This run uses the IHP SG13G2 PDK with a modified .lib file. The gates' delay, capacitance and power values were changed, so the results differ from those of the original IHP SG13G2. The other PDK files (.lef, .gds, wire RC) are unchanged.

### src/rtl/sort_sched_pkg.sv
// Shared types and default sizing for the sort_sched scheduler.
package sort_sched_pkg;
  typedef enum logic [1:0] {
    IDLE = 2'd0,
    SORT = 2'd1,
    RESP = 2'd2
  } state_t;

  localparam int unsigned SORT_SCHED_WIDTH = 3;
  localparam int unsigned SORT_SCHED_NREQ  = 4;
endpackage

### src/rtl/sort_sched_sort3_core.sv
// Combinational three-input sorter built from three compare-swaps.
// Output order follows SORT_SCHED_DESC_EN (defined: o_no1 largest; undefined: o_no1 smallest).
module sort3_core #(
  parameter int unsigned WIDTH = 3
) (
  input  logic [WIDTH-1:0] i_a,
  input  logic [WIDTH-1:0] i_b,
  input  logic [WIDTH-1:0] i_c,
  output logic [WIDTH-1:0] o_no1,
  output logic [WIDTH-1:0] o_no2,
  output logic [WIDTH-1:0] o_no3
);
  logic [WIDTH-1:0] w_s0, w_s1, w_t1, w_t2, w_u0, w_u1;

  // w_t2 is the overall max after stage two; stage three orders the remaining pair.
  always_comb begin
    w_s0 = (i_a > i_b) ? i_b : i_a;
    w_s1 = (i_a > i_b) ? i_a : i_b;
    w_t1 = (w_s1 > i_c) ? i_c : w_s1;
    w_t2 = (w_s1 > i_c) ? w_s1 : i_c;
    w_u0 = (w_s0 > w_t1) ? w_t1 : w_s0;
    w_u1 = (w_s0 > w_t1) ? w_s0 : w_t1;
  end

`ifdef SORT_SCHED_DESC_EN
  assign o_no1 = w_t2;
  assign o_no2 = w_u1;
  assign o_no3 = w_u0;
`else
  assign o_no1 = w_u0;
  assign o_no2 = w_u1;
  assign o_no3 = w_t2;
`endif
endmodule

### src/rtl/sort_sched.sv
// Round-robin scheduler sharing one 3-operand sorter among NREQ requesters.
// Sort order selected by SORT_SCHED_DESC_EN (see sort3_core).
module sort_sched
  import sort_sched_pkg::*;
#(
  parameter int unsigned WIDTH = SORT_SCHED_WIDTH,
  parameter int unsigned NREQ  = SORT_SCHED_NREQ,
  parameter int unsigned IDW   = 2
) (
  input  logic                  clk,
  input  logic                  rst,
  input  logic [NREQ-1:0]       req_valid,
  input  logic [NREQ*WIDTH-1:0] req_a,
  input  logic [NREQ*WIDTH-1:0] req_b,
  input  logic [NREQ*WIDTH-1:0] req_c,
  output logic [NREQ-1:0]       req_ready,
  output logic [NREQ-1:0]       resp_valid,
  input  logic [NREQ-1:0]       resp_ready,
  output logic [WIDTH-1:0]      no1,
  output logic [WIDTH-1:0]      no2,
  output logic [WIDTH-1:0]      no3,
  output logic [IDW-1:0]        grant_id,
  output logic                  busy
);
  state_t           r_state;
  logic [IDW-1:0]   r_rr;
  logic [IDW-1:0]   r_grant;
  logic [WIDTH-1:0] r_a, r_b, r_c;
  logic [WIDTH-1:0] r_no1, r_no2, r_no3;
  logic [NREQ-1:0]  r_resp_valid;

  logic             w_found;
  logic [IDW-1:0]   w_win;
  logic [IDW-1:0]   w_rr_next;
  int unsigned      w_idx;
  logic [NREQ-1:0]  w_req_ready;
  logic [WIDTH-1:0] w_s1, w_s2, w_s3;

  // Round-robin search starting at r_rr, wrapping NREQ-1 -> 0.
  always_comb begin
    w_found = 1'b0;
    w_win   = '0;
    w_idx   = 0;
    for (int unsigned k = 0; k < NREQ; k++) begin
      w_idx = 32'(r_rr) + k;
      if (w_idx >= NREQ) w_idx = w_idx - NREQ;
      if (!w_found && req_valid[w_idx]) begin
        w_found = 1'b1;
        w_win   = IDW'(w_idx);
      end
    end
    w_rr_next = (32'(w_win) == NREQ - 1) ? '0 : w_win + 1'b1;
  end

  always_comb begin
    w_req_ready = '0;
    if (rst && (r_state == IDLE) && w_found) w_req_ready[w_win] = 1'b1;
  end

  sort3_core #(.WIDTH(WIDTH)) u_sort3 (
    .i_a   (r_a),
    .i_b   (r_b),
    .i_c   (r_c),
    .o_no1 (w_s1),
    .o_no2 (w_s2),
    .o_no3 (w_s3)
  );

  always_ff @(posedge clk) begin
    if (!rst) begin
      r_state      <= IDLE;
      r_rr         <= '0;
      r_grant      <= '0;
      r_a          <= '0;
      r_b          <= '0;
      r_c          <= '0;
      r_no1        <= '0;
      r_no2        <= '0;
      r_no3        <= '0;
      r_resp_valid <= '0;
    end else begin
      case (r_state)
        IDLE: begin
          if (w_found) begin
            r_a     <= req_a[32'(w_win)*WIDTH +: WIDTH];
            r_b     <= req_b[32'(w_win)*WIDTH +: WIDTH];
            r_c     <= req_c[32'(w_win)*WIDTH +: WIDTH];
            r_grant <= w_win;
            r_rr    <= w_rr_next;
            r_state <= SORT;
          end
        end
        SORT: begin
          r_no1                 <= w_s1;
          r_no2                 <= w_s2;
          r_no3                 <= w_s3;
          r_resp_valid          <= '0;
          r_resp_valid[r_grant] <= 1'b1;
          r_state               <= RESP;
        end
        RESP: begin
          if (resp_ready[r_grant]) begin
            r_resp_valid <= '0;
            r_state      <= IDLE;
          end
        end
        default: r_state <= IDLE;
      endcase
    end
  end

  assign req_ready  = w_req_ready;
  assign resp_valid = r_resp_valid;
  assign no1        = r_no1;
  assign no2        = r_no2;
  assign no3        = r_no3;
  assign grant_id   = r_grant;
  assign busy       = (r_state != IDLE);
endmodule

### config.mk
export PLATFORM = ihp-sg13g2
export DESIGN_NAME = sort_sched
export DESIGN_NICKNAME = d
export VERILOG_FILES = /design/src/rtl/sort_sched_pkg.sv /design/src/rtl/sort_sched_sort3_core.sv /design/src/rtl/sort_sched.sv
export SDC_FILE = /design/constraint.sdc
export NUM_CORES = 1
export LEC_CHECK = 0
export BUFFER_PORTS_ARGS = -buffer_cell sg13g2_buf_4
export CAP_MARGIN = 20
export CORE_MARGIN = 24
export CORE_UTILIZATION = 55
export CTS_CLUSTER_SIZE = 6
export DETAILED_ROUTE_END_ITERATION = 10
export LIB_FILES = /design/modified/sg13g2_stdcell_typ_1p20V_25C.lib
export PLACE_DENSITY = 0.82
export SYNTH_ARGS = -nofsm -noshare
export SYNTH_HDL_FRONTEND = slang
export SYNTH_HIERARCHICAL = 1
export SYNTH_SLANG_ARGS = --single-unit
### constraint.sdc
create_clock -name clk -period 1.41 [get_ports clk]
set_clock_uncertainty 0.05 [all_clocks]
set_input_delay 0.0705 -clock clk [delete_from_list [all_inputs] [get_ports clk]]
set_output_delay 0.0705 -clock clk [all_outputs]
set_load 0.02 [all_outputs]
### ihp-sg13g2_excerpts/config.mk
# Excerpt of ihp-sg13g2/config.mk
# The design's config.mk overrides what is set with ?=.
export DONT_USE_CELLS += \
sg13g2_lgcp_1 \
sg13g2_sighold \
sg13g2_slgcp_1 \
sg13g2_dfrbp_2
export IO_PLACER_V ?= Metal2
export IO_PLACER_H ?= Metal3
export MIN_ROUTING_LAYER    ?= Metal2
export MAX_ROUTING_LAYER    ?= Metal5
### ihp-sg13g2_excerpts/tech.lef
# Excerpt of ihp-sg13g2/lef/sg13g2_tech.lef
LAYER Metal1
  TYPE ROUTING ;
  DIRECTION HORIZONTAL ;
  PITCH 0.42 ;
  WIDTH 0.16 ;
END Metal1
LAYER Metal2
  TYPE ROUTING ;
  DIRECTION VERTICAL ;
  PITCH 0.48 ;
  WIDTH 0.20 ;
END Metal2
LAYER Metal3
  TYPE ROUTING ;
  DIRECTION HORIZONTAL ;
  PITCH 0.42 ;
  WIDTH 0.20 ;
END Metal3
LAYER Metal4
  TYPE ROUTING ;
  DIRECTION VERTICAL ;
  PITCH 0.48 ;
  WIDTH 0.20 ;
END Metal4
LAYER Metal5
  TYPE ROUTING ;
  DIRECTION HORIZONTAL ;
  PITCH 0.42 ;
  WIDTH 0.20 ;
END Metal5
# Excerpt of ihp-sg13g2/lef/sg13g2_stdcell.lef
SITE CoreSite
  CLASS CORE ;
  SIZE 0.48 BY 3.78 ;
END CoreSite
### ihp-sg13g2_excerpts/setRC.tcl
# Excerpt of ihp-sg13g2/setRC.tcl
# kohm/um and pF/um, for estimates until the routed wires are extracted.
set_layer_rc -layer Metal2 -resistance 2.53519E-03 -capacitance 1.69121E-04
set_layer_rc -layer Metal3 -resistance 1.54329E-03 -capacitance 1.82832E-04
set_layer_rc -layer Metal4 -resistance 6.31424E-04 -capacitance 1.66454E-04
set_layer_rc -layer Metal5 -resistance 6.84051E-04 -capacitance 8.57431E-05
set_wire_rc -signal -resistance 2.07259E-03 -capacitance 1.73072E-04
set_wire_rc -clock -resistance 2.48603E-03 -capacitance 1.44812E-04
### ihp-sg13g2_excerpts/modified/cells.lib
/* modified .lib (not the original values) */
/* Excerpt of the modified library that the flow read. Cells: for some kinds of gate, the type with
   the most instances after synthesis of the first run. Some cells of the worst setup path after
   synthesis of the first run are included. Some of that path's arcs have their delay table, with
   only the index points near the path's slews and loads. The other tables are samples, cut to their
   first index points. Everything else is left out. */
/* /design/modified/sg13g2_stdcell_typ_1p20V_25C.lib (modified) */
library (sg13g2_stdcell_typ_1p20V_25C) {
  delay_model : table_lookup;
  capacitive_load_unit (1,pf);
  leakage_power_unit : "1pW";
  time_unit : "1ns";
  voltage_unit : "1V";
  nom_voltage : 1.2;
  power_lut_template (POWER_7x7ds1) {
    variable_1 : input_transition_time;
    variable_2 : total_output_net_capacitance;
  }
  lu_table_template (TIMING_DELAY_7x7ds1) {
    variable_1 : input_net_transition;
    variable_2 : total_output_net_capacitance;
  }
  power_lut_template (passive_POWER_7x1ds1) {
    variable_1 : input_transition_time;
  }
  cell (sg13g2_a21oi_1) {
    area : 9.072;
    cell_leakage_power : 163.702;
    pin (Y) {
      direction : "output";
      function : "!((A1*A2)+B1)";
      max_capacitance : 0.3;
      timing () {
        related_pin : "A1";
        timing_sense : negative_unate;
        timing_type : combinational;
        cell_rise (TIMING_DELAY_7x7ds1) {
          index_1 ("0.0186, 0.0966, 0.174");
          index_2 ("0.001, 0.0234");
          values ( \
            "0.0530085, 0.201934", \
            "0.082092, 0.238613", \
            "0.0980124, 0.269451" \
          );
        }
      }
      internal_power () {
        related_pin : "B1";
        rise_power (POWER_7x7ds1) {
          index_1 ("0.0186, 0.0966, 0.174");
          index_2 ("0.001, 0.0234, 0.039");
          values ( \
            "0.00372608, 0.00446951, 0.00440093", \
            "0.00362731, 0.00405602, 0.00413582", \
            "0.00388318, 0.00392883, 0.00402769" \
          );
        }
      }
    }
    pin (A1) {
      direction : "input";
      capacitance : 0.00262211;
    }
    pin (A2) {
      direction : "input";
      capacitance : 0.00265306;
    }
    pin (B1) {
      direction : "input";
      capacitance : 0.00250411;
    }
  }
  cell (sg13g2_and3_1) {
    area : 12.7008;
    cell_leakage_power : 111.463;
    pin (X) {
      direction : "output";
      function : "(A*B*C)";
      max_capacitance : 0.3;
    }
    pin (A) {
      direction : "input";
      capacitance : 0.00261179;
    }
    pin (B) {
      direction : "input";
      capacitance : 0.00258984;
    }
    pin (C) {
      direction : "input";
      capacitance : 0.00259815;
    }
  }
  cell (sg13g2_and4_1) {
    area : 14.5152;
    pin (X) {
      direction : "output";
      function : "(A*B*C*D)";
      max_capacitance : 0.3;
      timing () {
        related_pin : "D";
        timing_sense : positive_unate;
        timing_type : combinational;
        cell_rise (TIMING_DELAY_7x7ds1) {
          index_1 ("0.0966, 0.174");
          index_2 ("0.001, 0.0234");
          values ( \
            "0.157562, 0.235797", \
            "0.176858, 0.256077" \
          );
        }
      }
    }
    pin (A) {
      direction : "input";
      capacitance : 0.00244086;
    }
    pin (B) {
      direction : "input";
      capacitance : 0.00257066;
    }
    pin (C) {
      direction : "input";
      capacitance : 0.00256593;
    }
    pin (D) {
      direction : "input";
      capacitance : 0.00257412;
    }
  }
  cell (sg13g2_buf_1) {
    area : 7.2576;
    cell_leakage_power : 145.618;
    pin (X) {
      direction : "output";
      function : "A";
      max_capacitance : 0.3;
    }
    pin (A) {
      direction : "input";
      capacitance : 0.00199178;
    }
  }
  cell (sg13g2_buf_16) {
    area : 45.36;
    pin (X) {
      direction : "output";
      function : "A";
      max_capacitance : 4.8;
      timing () {
        related_pin : "A";
        timing_sense : positive_unate;
        timing_type : combinational;
        cell_rise (TIMING_DELAY_7x7ds1) {
          index_1 ("0.0186, 0.0966");
          index_2 ("0.001, 0.3744");
          values ( \
            "0.0498129, 0.115648", \
            "0.0833129, 0.150211" \
          );
        }
      }
    }
    pin (A) {
      direction : "input";
      capacitance : 0.0150039;
    }
  }
  cell (sg13g2_dfrbpq_1) {
    area : 48.9888;
    cell_leakage_power : 439.044;
    pin (Q) {
      direction : "output";
      function : "IQ";
      max_capacitance : 0.3;
      timing () {
        related_pin : "CLK";
        timing_sense : non_unate;
        timing_type : rising_edge;
        cell_rise (TIMING_DELAY_7x7ds1) {
          index_1 ("0.0186, 0.0966");
          index_2 ("0.001, 0.0234, 0.039");
          values ( \
            "0.131302, 0.186107, 0.222492", \
            "0.162862, 0.21815, 0.254633" \
          );
        }
      }
    }
    pin (CLK) {
      direction : "input";
      capacitance : 0.00324053;
      internal_power () {
        rise_power (passive_POWER_7x1ds1) {
          index_1 ("0.0186, 0.0966");
          values ( \
            "0.0122619, 0.0118332" \
          );
        }
      }
    }
    pin (D) {
      direction : "input";
      capacitance : 0.00166096;
    }
    pin (RESET_B) {
      direction : "input";
      capacitance : 0.00595139;
    }
    ff (IQ,IQN) {
      clear : "RESET_B'";
      clocked_on : "CLK";
      next_state : "D";
    }
  }
  cell (sg13g2_inv_1) {
    area : 5.4432;
    cell_leakage_power : 67.4134;
    pin (Y) {
      direction : "output";
      function : "!(A)";
      max_capacitance : 0.3;
      timing () {
        related_pin : "A";
        timing_sense : negative_unate;
        timing_type : combinational;
        cell_rise (TIMING_DELAY_7x7ds1) {
          index_1 ("0.0186, 0.0966");
          index_2 ("0.001, 0.0234");
          values ( \
            "0.0232381, 0.0959335", \
            "0.0450117, 0.143938" \
          );
        }
      }
    }
    pin (A) {
      direction : "input";
      capacitance : 0.00263805;
    }
  }
  cell (sg13g2_mux2_1) {
    area : 18.144;
    cell_leakage_power : 177.364;
    pin (X) {
      direction : "output";
      function : "(!S*A0)+(S*A1)";
      max_capacitance : 0.3;
      timing () {
        related_pin : "A0";
        timing_sense : positive_unate;
        timing_type : combinational;
        cell_rise (TIMING_DELAY_7x7ds1) {
          index_1 ("0.0186, 0.0966, 0.174");
          index_2 ("0.001, 0.0234, 0.039");
          values ( \
            "0.0886492, 0.167891, 0.2177", \
            "0.128499, 0.208114, 0.258031", \
            "0.155616, 0.236233, 0.286311" \
          );
        }
      }
    }
    pin (A0) {
      direction : "input";
      capacitance : 0.00311422;
    }
    pin (A1) {
      direction : "input";
      capacitance : 0.00323076;
    }
    pin (S) {
      direction : "input";
      capacitance : 0.00565635;
    }
  }
  cell (sg13g2_nand2_1) {
    area : 7.2576;
    cell_leakage_power : 109.682;
    pin (Y) {
      direction : "output";
      function : "!(A*B)";
      max_capacitance : 0.3;
      timing () {
        related_pin : "A";
        timing_sense : negative_unate;
        timing_type : combinational;
        cell_fall (TIMING_DELAY_7x7ds1) {
          index_1 ("0.0966, 0.174, 0.3294");
          index_2 ("0.001, 0.0234");
          values ( \
            "0.0428743, 0.134135", \
            "0.0532759, 0.16297", \
            "0.0675005, 0.208296" \
          );
        }
      }
      internal_power () {
        related_pin : "B";
        rise_power (POWER_7x7ds1) {
          index_1 ("0.0186, 0.0966, 0.174");
          index_2 ("0.001, 0.0234, 0.039");
          values ( \
            "0.00203324, 0.00218702, 0.0021613", \
            "0.00187423, 0.00204513, 0.00205055", \
            "0.00199549, 0.00198085, 0.00201953" \
          );
        }
      }
    }
    pin (A) {
      direction : "input";
      capacitance : 0.00372285;
    }
    pin (B) {
      direction : "input";
      capacitance : 0.00384177;
    }
  }
  cell (sg13g2_nor2_1) {
    area : 7.2576;
    cell_leakage_power : 111.117;
    pin (Y) {
      direction : "output";
      function : "!(A+B)";
      max_capacitance : 0.3;
    }
    pin (A) {
      direction : "input";
      capacitance : 0.00349678;
    }
    pin (B) {
      direction : "input";
      capacitance : 0.00335692;
    }
  }
  cell (sg13g2_nor2b_1) {
    area : 9.072;
    pin (Y) {
      direction : "output";
      function : "!(A+!B_N)";
      max_capacitance : 0.3;
      timing () {
        related_pin : "A";
        timing_sense : negative_unate;
        timing_type : combinational;
        cell_fall (TIMING_DELAY_7x7ds1) {
          index_1 ("0.0186, 0.0966, 0.174");
          index_2 ("0.001, 0.0234, 0.039");
          values ( \
            "0.0177106, 0.0597071, 0.0876509", \
            "0.0348942, 0.0970283, 0.127399", \
            "0.0441299, 0.124862, 0.16052" \
          );
        }
      }
    }
    pin (A) {
      direction : "input";
      capacitance : 0.003362;
    }
    pin (B_N) {
      direction : "input";
      capacitance : 0.00260582;
    }
  }
  cell (sg13g2_o21ai_1) {
    area : 9.072;
    cell_leakage_power : 170.964;
    pin (Y) {
      direction : "output";
      function : "!((A1+A2)*B1)";
      max_capacitance : 0.3;
      timing () {
        related_pin : "A2";
        timing_sense : negative_unate;
        timing_type : combinational;
        cell_rise (TIMING_DELAY_7x7ds1) {
          index_1 ("0.0186, 0.0966, 0.174");
          index_2 ("0.001, 0.0234");
          values ( \
            "0.0707654, 0.2618", \
            "0.106356, 0.30491", \
            "0.131336, 0.347022" \
          );
        }
      }
    }
    pin (A1) {
      direction : "input";
      capacitance : 0.00377614;
    }
    pin (A2) {
      direction : "input";
      capacitance : 0.00374147;
    }
    pin (B1) {
      direction : "input";
      capacitance : 0.00359479;
    }
  }
  cell (sg13g2_or2_1) {
    area : 9.072;
    cell_leakage_power : 81.5754;
    pin (X) {
      direction : "output";
      function : "(A+B)";
      max_capacitance : 0.3;
      timing () {
        related_pin : "A";
        timing_sense : positive_unate;
        timing_type : combinational;
        cell_rise (TIMING_DELAY_7x7ds1) {
          index_1 ("0.0186, 0.0966, 0.174");
          index_2 ("0.001, 0.0234, 0.039");
          values ( \
            "0.043966, 0.095426, 0.129304", \
            "0.0729537, 0.124822, 0.158741", \
            "0.0916477, 0.144194, 0.178081" \
          );
        }
      }
    }
    pin (A) {
      direction : "input";
      capacitance : 0.00232062;
    }
    pin (B) {
      direction : "input";
      capacitance : 0.00215929;
    }
  }
  cell (sg13g2_tiehi) {
    area : 7.2576;
    cell_leakage_power : 83.0345;
    pin (L_HI) {
      direction : "output";
      function : "1";
    }
  }
  cell (sg13g2_xnor2_1) {
    area : 14.5152;
    cell_leakage_power : 138.285;
    pin (Y) {
      direction : "output";
      function : "!(A^B)";
      max_capacitance : 0.3;
      timing () {
        related_pin : "A";
        timing_sense : non_unate;
        timing_type : combinational;
        cell_rise (TIMING_DELAY_7x7ds1) {
          index_1 ("0.0186, 0.0966, 0.174");
          index_2 ("0.001, 0.0234");
          values ( \
            "0.0451488, 0.154724", \
            "0.0680084, 0.181424", \
            "0.0822092, 0.204485" \
          );
        }
      }
    }
    pin (A) {
      direction : "input";
      capacitance : 0.00713967;
    }
    pin (B) {
      direction : "input";
      capacitance : 0.00646215;
    }
  }
}
(results with the modified .lib)
Yosys cells after proc, flatten, opt, wreduce, memory -nomap -nowiden
Index checks and enable logic that the tools add are counted.

Add/subtract/negate cells: 8. Multiply operators: 1. Order comparisons: 15. Equality and inequality tests: 5. Shift-type cells: 3. Multiplexer cells: 39. Reduce and logical (&&, ||, !) cells: 16.

Operator list (count): less-than comparator 32 x 3 -> 1 bit, second input constant (4); 2-to-1 mux 32 bit (4); variable part select 12 x 5 -> 3 bit (3); 2-to-1 mux 3 bit (6); 2-to-1 mux 2 bit (7); subtractor 3 x 3 -> 4 bit, second input constant (3); 2-to-1 mux 1 bit (11); binary-select mux 1 bit (select 2 bit) (5); >= comparator 3 bit, second input constant (3); greater-than comparator 3 bit (3); 2-to-1 mux 4 bit (2); one-hot mux 4 bit (2 select lines) (1); logical AND 1 bit (7); adder 2 x 2 -> 3 bit, second input constant (2); less-than comparator 2 x 3 -> 1 bit, second input constant (2); one-hot mux 2 bit (3 select lines) (1); AND reduction 2 bit (3); demux 1 bit (select 2 bit) (2); == test 2 bit, second input constant (2); >= comparator 2 x 1 -> 1 bit, second input constant (2); multiplier 2 x 2 -> 4 bit, second input constant (1); inequality test 2 bit, second input constant (2); nonzero test 2 bit (2); subtractor 2 x 3 -> 4 bit, second input constant (1); 6 further kinds (8).

Register bits after elaboration: 28. Output and inout port bits: 20. Logic and storage cells: 97.

Logic depth before layout (Yosys ltp)
Gate-level depths: netlist of the first run.

Depth after elaboration: 19. Gate-level depth with buffers: 9. Gate-level depth less buffers: 7.

Modules after synthesis
Netlist of the first run, hierarchy kept.

By module, submodules not included: sort_sched (instances 1, cells an instance 212, area each 3283.6 um2, sequential area each 1371.7 um2); sort3_core (instances 1, cells an instance 97, area each 934.3 um2, sequential area each 0.0 um2).

Worst setup path after synthesis of the first run
OpenSTA, ideal clock, no wires.

Kind: flip-flop to flip-flop. Start: register r_a[1]. End: register r_no2[0] (netlist: no2[0]). Library setup time: 0.108 ns. Data arrival time: 0.921 ns. Required time: 1.252 ns. Setup slack: 0.331 ns. Cell stages (with the launch flop): 9. Path buffers: 1. Period minus slack after synthesis: 1.079 ns. Cell sequence: dfrbpq_1 buf_16 nor2b_1 o21ai_1 and4_1 o21ai_1 o21ai_1 nand2_1 a21oi_1.

Word-level cells in the longest chain between the ends: 6. Elaborated cells between the ends (all ways): 7.

RTL lines: from (decl) (line sort_sched.sv:28) `logic [WIDTH-1:0] r_a, r_b, r_c;`; from (signal assigned) (line sort_sched.sv:85) `r_a <= req_a[32'(w_win)*WIDTH +: WIDTH];`; greater-than comparator 3 bit (line sort_sched_sort3_core.sv:17, sort_sched_sort3_core.sv:18); 2-to-1 mux 3 bit (line sort_sched_sort3_core.sv:18) `w_s1 = (i_a > i_b) ? i_a : i_b;`; greater-than comparator 3 bit (line sort_sched_sort3_core.sv:19) `w_t1 = (w_s1 > i_c) ? i_c : w_s1;`; 2-to-1 mux 3 bit (line sort_sched_sort3_core.sv:19); greater-than comparator 3 bit (line sort_sched_sort3_core.sv:22) `w_u1 = (w_s0 > w_t1) ? w_s0 : w_t1;`; 2-to-1 mux 3 bit * (line sort_sched_sort3_core.sv:22); named net w_s2[0] (line sort_sched.sv:37) `logic [WIDTH-1:0] w_s1, w_s2, w_s3;`; to (signal assigned) (line sort_sched.sv:95) `r_no2 <= w_s2;`; to (decl) (line sort_sched.sv:29) `logic [WIDTH-1:0] r_no1, r_no2, r_no3;`.

Mark *: on every way through the listed nets, which the timed path passes. The rest lies on a longest branch. A chain may end at the register's enable or synchronous reset.

The excerpt's cells in the synthesized netlist of the first run
Cells by type: nand2_1 (count 37, area of all instances 268.5 um2); dfrbpq_1 (count 28, area of all instances 1371.7 um2); a21oi_1 (count 27, area of all instances 244.9 um2); o21ai_1 (count 22, area of all instances 199.6 um2); nor2_1 (count 18, area of all instances 130.6 um2); inv_1 (count 13, area of all instances 70.8 um2); nor2b_1 (count 12, area of all instances 108.9 um2); mux2_1 (count 10, area of all instances 181.4 um2); buf_1 (count 10, area of all instances 72.6 um2); and3_1 (count 9, area of all instances 114.3 um2); or2_1 (count 3, area of all instances 27.2 um2); buf_16 (count 1, area of all instances 45.4 um2); and4_1 (count 1, area of all instances 14.5 um2); xnor2_1 (count 1, area of all instances 14.5 um2); tiehi (count 1, area of all instances 7.3 um2); other types (23) (count 116, area of all instances 1345.8 um2); total (count 309, area of all instances 4218.0 um2).

Worst setup path after synthesis of the first run, arc by arc
OpenSTA, ideal clock, no wires.

Kind: flip-flop to flip-flop. Clock arrival at the launching flip-flop: 0.0000 ns.

Arcs: dfrbpq_1 (pins CLK->Q, edges rise->rise, input transition 0.0000 ns, fanout 3, output load 0.0216 pF, arc delay 0.1740 ns, output arrival 0.1740 ns); buf_16 (pins A->X, edges rise->rise, input transition 0.0808 ns, fanout 9, output load 0.0295 pF, arc delay 0.0816 ns, output arrival 0.2557 ns); nor2b_1 (pins A->Y, edges rise->fall, input transition 0.0216 ns, fanout 2, output load 0.0071 pF, arc delay 0.0299 ns, output arrival 0.2856 ns); o21ai_1 (pins A2->Y, edges fall->rise, input transition 0.0302 ns, fanout 2, output load 0.0067 pF, arc delay 0.1246 ns, output arrival 0.4102 ns); and4_1 (pins D->X, edges rise->rise, input transition 0.1244 ns, fanout 2, output load 0.0089 pF, arc delay 0.1922 ns, output arrival 0.6024 ns); o21ai_1 (pins A1->Y, edges rise->fall, input transition 0.0587 ns, fanout 1, output load 0.0035 pF, arc delay 0.0864 ns, output arrival 0.6887 ns); o21ai_1 (pins A2->Y, edges fall->rise, input transition 0.0713 ns, fanout 1, output load 0.0038 pF, arc delay 0.1191 ns, output arrival 0.8078 ns); nand2_1 (pins A->Y, edges rise->fall, input transition 0.0980 ns, fanout 1, output load 0.0026 pF, arc delay 0.0498 ns, output arrival 0.8576 ns); a21oi_1 (pins A1->Y, edges fall->rise, input transition 0.0354 ns, fanout 1, output load 0.0016 pF, arc delay 0.0636 ns, output arrival 0.9213 ns).

Data arrival time: 0.9213 ns. Required time: 1.2522 ns. Setup slack: 0.3309 ns.

(results with the modified .lib)
==> results.cfg, run 1 <==
[run_status]
status = finished clean

[sta]
hold_violations = 0
min_period_ns = 1.299
tightest_slew_ns = 0.2058
setup_viol = 0
rsz0062_at_grt = no
timing.hold.ws_ns = 0.09767
period_share_pct = 92.09
clock.fmax_mhz = 770.1
final.setup.tns_ns = 0
layout_setup_ws_ns = 0.1115
drv_fanout = 0
slew_headroom_pct = 91.79
finalMaxSlewViolations = 0

[cts]
cts_htree_levels = 2
cts_tree = built
clk_latency_ns = 0.17
clock_path_buffers = 2
cts_resized = 0
clk_pin_slew_worst_paths_ns = 0.05
cts_sinks = 28
cts-root-buf = buf_4
cts_buffers = 5

[die]
core-area_um2 = 7265
num_rows = 22
die_h_um = 135.6
ios = 66
die_area_um2 = 18380
chipWidth_um = 135.6
taps = 0
initial_core_util_pct = 58.07

[finish]
final_util_pct = 75.12
area_delta_synth_final_pct = 29.38
final_area_um2 = 5458
n_antenna_cell = 0
fillers = 351
fin_cells = 421
drive_gt1_share_pct = 20.19
layout.nets = 469

[critical_path]
crit_path_end_kind = flop
arrival_ns = 1.32
reg2reg_from = r_b[1]
cp_max_fo = 8
critPathLaunchType = primary input
crit_start = rst
critical_path_class = primary input to flop
critPathRequiredTime_ns = 1.43

[placed_design]
placedCellCount = 415
hpwl_um = 8324
place_congestion = 0.5363
numPortBuffers = 65
post-place-ws_ns = 0.1785
placed_area_um2 = 5369

[synthesis]
syn_area_um2 = 4218
ys_warn_count = 4
synth.lib_cells_used.distinct = 38
synthCells = 309
synth.top_cell.area_share_pct = 32.52
synth.area.top_cells = dfrbpq_1 33%, nand2_1 6.4%, a21oi_1 5.8%, o21ai_1 4.7%, mux2_1 4.3%
yosysSeqAreaShare_pct = 32.52
synth_top_area_cell = dfrbpq_1
ys_ff_latch = 28
synthFlopType = dfrbpq_1
syn_avg_cell_area_um2 = 13.65

[hold_path]
hold_path_class = primary input to flop
hp-start = req_b[7]

[job]
cap_viol_max_count = 0

[detailed_routing]
dr.first_iter.drc_count = 214
avgViaCountPerCell = 5.819
ant_nets = 0
drc = 0
metal4WireLength_um = 332
drt-metal2-wl_um = 5070
wirelength_um = 9694
num_vias = 2450
wire_per_inst_um = 23.03
first_pass_iters = 4
routed-wl-metal3_um = 4291

[power_and_ir_drop]
p_total_mw = 2.870
p_per_area_nw_per_um2 = 525.8
peakVddDrop_mv = 7.038
p_leak_nw = 195.4

[global_routing]
gr-total-overflow = 0
antenna_found_initial = 0
grt_pass1_wl_um = 15340
grt_pass1_vias = 2502
grt_max_degree = 9
track_usage_pct = 7.328
[repair_timing]
action / CTS / global route
endpoints found under the hold margin: 1 / 0
setup buffers: 0 / 0
hold buffers: 1 / 0
[per-layer routing]
metal	global-route usage (%)	share of wire (%)	vias to the layer above
Metal1	-	-	1322
Metal3	11.76	44	65
Metal5	0	0	-
Metal4	0.05089	3.4	0
Metal2	18.24	52	1063
[cell usage after synthesis, types with 2 or more instances]
library cell   n
buf_4          2
buf_8          3
nor4_1        10
buf_2          6
nand2b_1      15
and2_1         6
mux2_1        10
o21ai_1       22
nor2b_1       12
nand3_1       15
buf_1         10
a21o_1        12
or2_1          3
or3_1          2
nand2_1       37
nor2b_2        2
inv_1         13
and3_1         9
a22oi_1       14
nand4_1        2
nor3_1         2
nor2_2         4
nor2_1        18
a21oi_2        2
dfrbpq_1      28
a221oi_1      12
a21oi_1       27
[report_power, final]
part	switching, mW	total [mW]	internal (mW)
Sequential	0.0694	1.40	1.33
Combinational	0.509	1.11	0.601
Clock	0.173	0.359	0.186
Total	0.752	2.87	2.12
[kinds of logic (layout without fill, tap and decap cells)]
| kind of cell | after synthesis | after routing | share of synthesized area (%) |
|---|---|---|---|
| simple gates | 142 | 142 | 30.54 |
| compound gates | 89 | 89 | 22.57 |
| buf+inv | 36 | 121 | 8.302 |
| flops | 28 | 28 | 32.52 |
| mux | 11 | 11 | 5.205 |
| xor+xnor | 2 | 2 | 0.6883 |
| other cells | 1 | 28 | 0.1721 |
[worst paths after layout]
kind	slack, ns	endpoint	depth (start not counted)
worst max-delay path	0.11	r_b[2]	8
worst min register to register	0.22	no2[2]	2
worst min-delay path	0.1	r_b[1]	4
worst max register to register	0.15	no2[0]	8
[layout make-up]
| type | instances | area (µm²) | area share (%) |
|---|---|---|---|
| clock buffers | 5 | 72.58 | 1.330 |
| inverters | 14 | 78.02 | 1.430 |
| multi-input cells | 244 | 2489 | 45.61 |
| flip-flops and latches | 28 | 1372 | 25.13 |
| tie cells | 28 | 203.2 | 3.723 |
| repair buffers | 102 | 1243 | 22.77 |
[critical path, cell delays in order]
cell and delay, ns:
dlygate4sd3_1 0.32, buf_4 0.08, inv_1 0.12, a21oi_2 0.13
buf_2 0.14, a221oi_1 0.20, a22oi_1 0.10, a21o_1 0.16
[cell usage in the layout, fill, tap and decap left out, types with 14 or more instances in the layout]
master | netlist | routed
a21oi_1 | 27 | 27
a22oi_1 | 14 | 14
buf_1 | 10 | 32
buf_4 | 2 | 70
dfrbpq_1 | 28 | 28
nand2_1 | 37 | 37
nand2b_1 | 15 | 15
nand3_1 | 15 | 15
nor2_1 | 18 | 18
o21ai_1 | 22 | 22
tiehi | 1 | 28
[flip-flops by register name (all words and copies together) (netlist names)]
signal and cells:
resp_valid 4, no1 3, no2 3, no3 3, r_a 3, r_b 3
r_c 3, grant_id 2, r_rr 2, r_state 2
No activity file was read; power rests on OpenSTA's default activity.
==> inputs of run 2 (changes only) <==
==> constraint.sdc (replaced) <==
create_clock -name clk -period 1.41 [get_ports clk]
set_clock_uncertainty 0.05 [all_clocks]
set_input_delay 0.282 -clock clk [delete_from_list [all_inputs] [get_ports clk]]
set_output_delay 0.282 -clock clk [all_outputs]
set_load 0.02 [all_outputs]
(results with the modified .lib)
==> results.cfg, run 2 (synthesis gave the netlist of run 1 again) <==
[finish]
n_antenna_cell = 0
final_cell_mix = 70 x buf_4, 37 x nand2_1, 37 x buf_1
fillers = 358
fin_cells = 425
area_delta_synth_final_pct = 30.11
drive_gt1_share_pct = 20.71
final_area_um2 = 5489
final_util_pct = 75.55
final_common_cell = buf_4
largest_register_ffs = 4
layout.nets = 473

[critical_path]
critical_path_class = primary input to primary output
critPathLaunchType = primary input
cpPeakStageDelay_ns = 0.24
arrival_ns = 1.02
path_cells = buf_4 > nor2b_1 > a221oi_1 > nor2_2 > nor2_2 > and2_1 > buf_4
crit_slowest_cell = a221oi_1
crit_start = req_valid[2]
cp_top_family = simple AND/OR/NAND/NOR gates
path_buf_inv = 2
cp_max_fo = 4
critPathRequiredTime_ns = 1.08
crit_path_end_kind = primary output
reg2reg_from = r_b[1]

[die]
num_rows = 22
die_area_um2 = 18380
initial_core_util_pct = 58.07
die_h_um = 135.6
core-area_um2 = 7265
taps = 0
ios = 66
chipWidth_um = 135.6

[sta]
tightest_slew_ns = 0.2325
setup_viol = 0
layout_setup_ws_ns = 0.05834
slew_headroom_pct = 90.73
final.setup.tns_ns = 0
hold_violations = 0
finalMaxSlewViolations = 0
timing.hold.ws_ns = 0.2133
clock.fmax_mhz = 739.8
drv_fanout = 0
period_share_pct = 95.86
min_period_ns = 1.352
rsz0062_at_grt = no

[detailed_routing]
first_pass_iters = 4
avgViaCountPerCell = 5.908
wire_per_inst_um = 23.28
num_vias = 2511
ant_nets = 0
drc = 0
dr.first_iter.drc_count = 205
wirelength_um = 9893

[global_routing]
grt_busiest_layer = Metal2
use_metal3_pct = 11.33
gr-total-overflow = 0
antenna_found_initial = 0
use_metal2_pct = 18.60
grt_max_degree = 9
gr-usage-metal4_pct = 0.07634
grt_pass1_vias = 2493
track_usage_pct = 7.289
grt_pass1_wl_um = 15360

[cts]
cts_buffers = 5
cts-root-buf = buf_4
cts_sinks = 28
cts_htree_levels = 2
clk_latency_ns = 0.17
holdBufCountCts = 0
clock_path_buffers = 2
cts_tree = built
clk_pin_slew_worst_paths_ns = 0.04

[placed_design]
place_congestion = 0.5309
post-place-ws_ns = 0.06105
placed_area_um2 = 5396
numPortBuffers = 65
hpwl_um = 8343
placedCellCount = 419

[power_and_ir_drop]
peakVddDrop_mv = 4.475
swShare_pct = 26.42
internal_power_mw = 2.126
p_sw_uw = 763.3
p_leak_nw = 190.2
pwr-share-seq_pct = 48.7
p_total_mw = 2.889
power_frac_comb_pct = 38.9
clkPwrFrac_pct = 12.4
p_per_area_nw_per_um2 = 526.4

[hold_path]
hold_path_class = flop to flop
hp-start = resp_valid[1]

[job]
cap_viol_max_count = 0

[run_status]
status = finished clean
[run 2: worst min-delay path, stage by stage, from the launching register on]
cell,delay [ns]
dfrbpq_1,0.16
nand2_1,0.03
a21oi_1,0.05
[run 2: layout make-up]
cell class	instances	area, µm²	share of cell area (%)
Clock buffer	5	72.58	1.322
Inverter	14	78.02	1.421
Multi-Input combinational cell	244	2498	45.52
Sequential cell	28	1374	25.02
Tie cell	28	203.2	3.702
Timing Repair Buffer	106	1263	23.01
[run 2: path summary, 6_finish.rpt]
kind	endpoint	slack, ns	depth (start not counted)
max	req_ready[1]	0.06	7
min	resp_valid[1]	0.21	2
max reg2reg	no2[0]	0.11	8
min reg2reg	resp_valid[1]	0.21	2
[run 2: timing repair]
| action | in CTS | in global routing |
|---|---|---|
| setup endpoints to repair | 0 | 5 |
| gates resized for setup | 0 | 4 |
| setup buffers | 0 | 1 |
[run 2: per-layer routing]
metal / up-vias / wire (µm)
Metal5: - / 0
Metal3: 76 / 4287
Metal4: 0 / 387
Metal1: 1335 / -
Metal2: 1100 / 5218
[run 2: power groups by stage]
stage / logic, mW / registers [mW] / clock network, mW
global placement: 1.09 / 1.42 / 0
detailed placement: 1.10 / 1.42 / 0
CTS: 1.11 / 1.41 / 0.364
global route: 1.22 / 1.42 / 0.386
finish: 1.12 / 1.41 / 0.357
floorplan: 0.805 / 1.42 / 0
==> inputs of run 3 (changes only) <==
--- a/config.mk
+++ b/config.mk
@@ -5,14 +5,14 @@
 export SDC_FILE = /design/constraint.sdc
 export NUM_CORES = 1
 export LEC_CHECK = 0
+export ABC_AREA = 1
 export BUFFER_PORTS_ARGS = -buffer_cell sg13g2_buf_4
 export CAP_MARGIN = 20
 export CORE_MARGIN = 24
-export CORE_UTILIZATION = 55
+export CORE_UTILIZATION = 40
 export CTS_CLUSTER_SIZE = 6
 export DETAILED_ROUTE_END_ITERATION = 10
 export LIB_FILES = /design/modified/sg13g2_stdcell_typ_1p20V_25C.lib
-export PLACE_DENSITY = 0.82
 export SYNTH_ARGS = -nofsm -noshare
 export SYNTH_HDL_FRONTEND = slang
 export SYNTH_HIERARCHICAL = 1
(results with the modified .lib)
==> results.cfg, run 3 <==
[synthesis]
muxShareOfSynthArea_pct = 0
synth_xor_area_share_pct = 1.751
synthFlopType = dfrbpq_1
synth-simple-area-share_pct = 44.60
synthCells = 346
yosysSeqAreaShare_pct = 33.09
ys_ff_latch = 28
yosysMostFrequentCell = nand2_1
syn_avg_cell_area_um2 = 11.98
ys_warn_count = 4
synth_top_area_cell = dfrbpq_1
synth.lib_cells_used.distinct = 28
syn_area_um2 = 4146
yosys-top-cells-count = 78 x nand2_1, 44 x nor2_1, 33 x inv_1
synth.top_cell.area_share_pct = 33.09
synth_comb_area_leader = simple AND/OR/NAND/NOR gates
synth_compound_area_share_pct = 9.671
synth.area.top_cells = dfrbpq_1 33%, nand2_1 14%, nor2_1 7.7%, nand3_1 6.6%, o21ai_1 4.8%

[finish]
drive_gt1_share_pct = 35.68
area_delta_synth_final_pct = 43.15
fin_cells = 482
largest_register_ffs = 4
n_antenna_cell = 0
final_cell_mix = 68 x buf_4, 54 x nand2_1, 36 x buf_1
layout.nets = 530
final_common_cell = buf_4

[sta]
min_period_ns = 1.501
hold_violations = 0
setup_viol = 4
finalMaxSlewViolations = 0
period_share_pct = 106.5
drv_fanout = 0
slew_headroom_pct = 91.65
clock.fmax_mhz = 666.2
rsz0062_at_grt = yes
tightest_slew_ns = 0.2093
layout_setup_ws_ns = -0.09113
final.setup.tns_ns = -0.2850

[global_routing]
antenna_found_initial = 0
grt_max_degree = 9
grt_pass1_vias = 2486
track_usage_pct = 5.837
gr-total-overflow = 0
grt_pass1_wl_um = 14840

[detailed_routing]
dr.first_iter.drc_count = 128
wire_per_inst_um = 19.71
wirelength_um = 9501
avgViaCountPerCell = 5.044
drc = 0
ant_nets = 0
first_pass_iters = 4
num_vias = 2431

[placed_design]
post-place-ws_ns = -0.02091
place_congestion = 0.5682
numPortBuffers = 65
placedCellCount = 455
hpwl_um = 7557

[hold_path]
hold_path_class = flop to flop

[die]
num_rows = 26
initial_core_util_pct = 41.46
die_h_um = 149.8
chipWidth_um = 149.8
die_area_um2 = 22440
ios = 66
core-area_um2 = 10000
taps = 0

[cts]
holdBufCountCts = 0
cts-root-buf = buf_4
cts_htree_levels = 2
cts_tree = built
clk_pin_slew_worst_paths_ns = 0.04
clk_latency_ns = 0.17
clock_path_buffers = 2
cts_buffers = 5
cts_sinks = 28

[power_and_ir_drop]
p_per_area_nw_per_um2 = 1162
peakVddDrop_mv = 15.04
p_leak_nw = 403.0

[critical_path]
cp_max_fo = 4
arrival_ns = 1.17
critPathLaunchType = flop
crit_path_end_kind = primary output
critPathRequiredTime_ns = 1.08
critical_path_class = flop to primary output

[run_status]
status = complete, but fails checks
failed_checks = negative setup slack

[job]
cap_viol_max_count = 0
==> run 3: cell count changes in the layout (fill, tap and decap cells not counted), moves of 12 or more <==
cell / before / now
nand2_2: 1 / 30
nand3_1: 15 / 30
a21o_1: 12 / 0
nor2_1: 17 / 31
inv_1: 13 / 32
a22oi_1: 14 / 1
nor2_2: 5 / 26
nor3_2: 0 / 12
a221oi_1: 12 / 0
nand2_1: 37 / 54
==> run 3: report_power, final <==
group	internal, mW	total [mW]	switching [mW]
clock network	0.186	0.362	0.176
registers	1.62	1.79	0.169
logic	2.53	4.75	2.22
total	4.33	6.90	2.57
==> run 3: what timing repair did <==
item | 4_1_cts | 5_1_grt
setup buffers | 13 | 15
endpoints found under the setup margin | 4 | 17
resized for setup | 31 | 44
cloned | 0 | 0
pin swaps | 12 | 24
==> run 3: cell type report <==
type	count	area, µm²
timing repair buffer	117	1542
tie	28	203.2
sequential	28	1381
clock buffer	5	72.58
inverter	38	228.6
fill	576	4066
multi-input combinational	266	2507
==> run 3: final timing paths <==
kind                               startpoint       endpoint  slack [ns]  depth (start not counted)
worst max-delay path                  r_rr[0]   req_ready[1]       -0.09                         11
worst min register to register  resp_valid[3]  resp_valid[3]        0.21                          2
worst min-delay path            resp_valid[3]  resp_valid[3]        0.21                          2
worst max register to register        r_rr[0]         r_b[2]        0.03                         17
==> run 3: critical path: stages (launching register included) <==
cell and delay [ns]:
dfrbpq_2 0.18, buf_8 0.07, xor2_1 0.10, buf_1 0.10, nand2_2 0.03, nor2_1 0.03, nor2_2 0.05, nand3_1 0.15
nor2_2 0.10, inv_4 0.04, nor2_2 0.05, buf_8 0.07
==> run 3: cells by family (layout without fill, tap and decap cells) <==
group | after synthesis | in the layout
buf+inv | 51 | 160
other cells | 1 | 28
compound gates | 44 | 44
simple gates | 217 | 217
flops | 28 | 28
xor+xnor | 5 | 5
==> run 3: layer usage <==
metal | vias up | track usage, % | wire, µm
Metal5 | - | 0 | 0
Metal4 | 0 | 0.1245 | 165
Metal3 | 40 | 9.772 | 4358
Metal2 | 1024 | 13.92 | 4978
Metal1 | 1367 | - | -
==> run 3: metrics by stage <==
step	hold WS [ns]	area, µm²	utilization [%]	power [mW]
2_1_floorplan	0.2337	4342	-	4.432
3_3_place_gp	0.1993	5334	53.34	5.306
3_5_place_dp	0.2003	5334	53.34	5.342
4_1_cts	0.2128	5634	56.33	6.087
5_1_grt	0.2267	5935	59.34	7.383
6_report	0.2084	5935	59.34	6.896
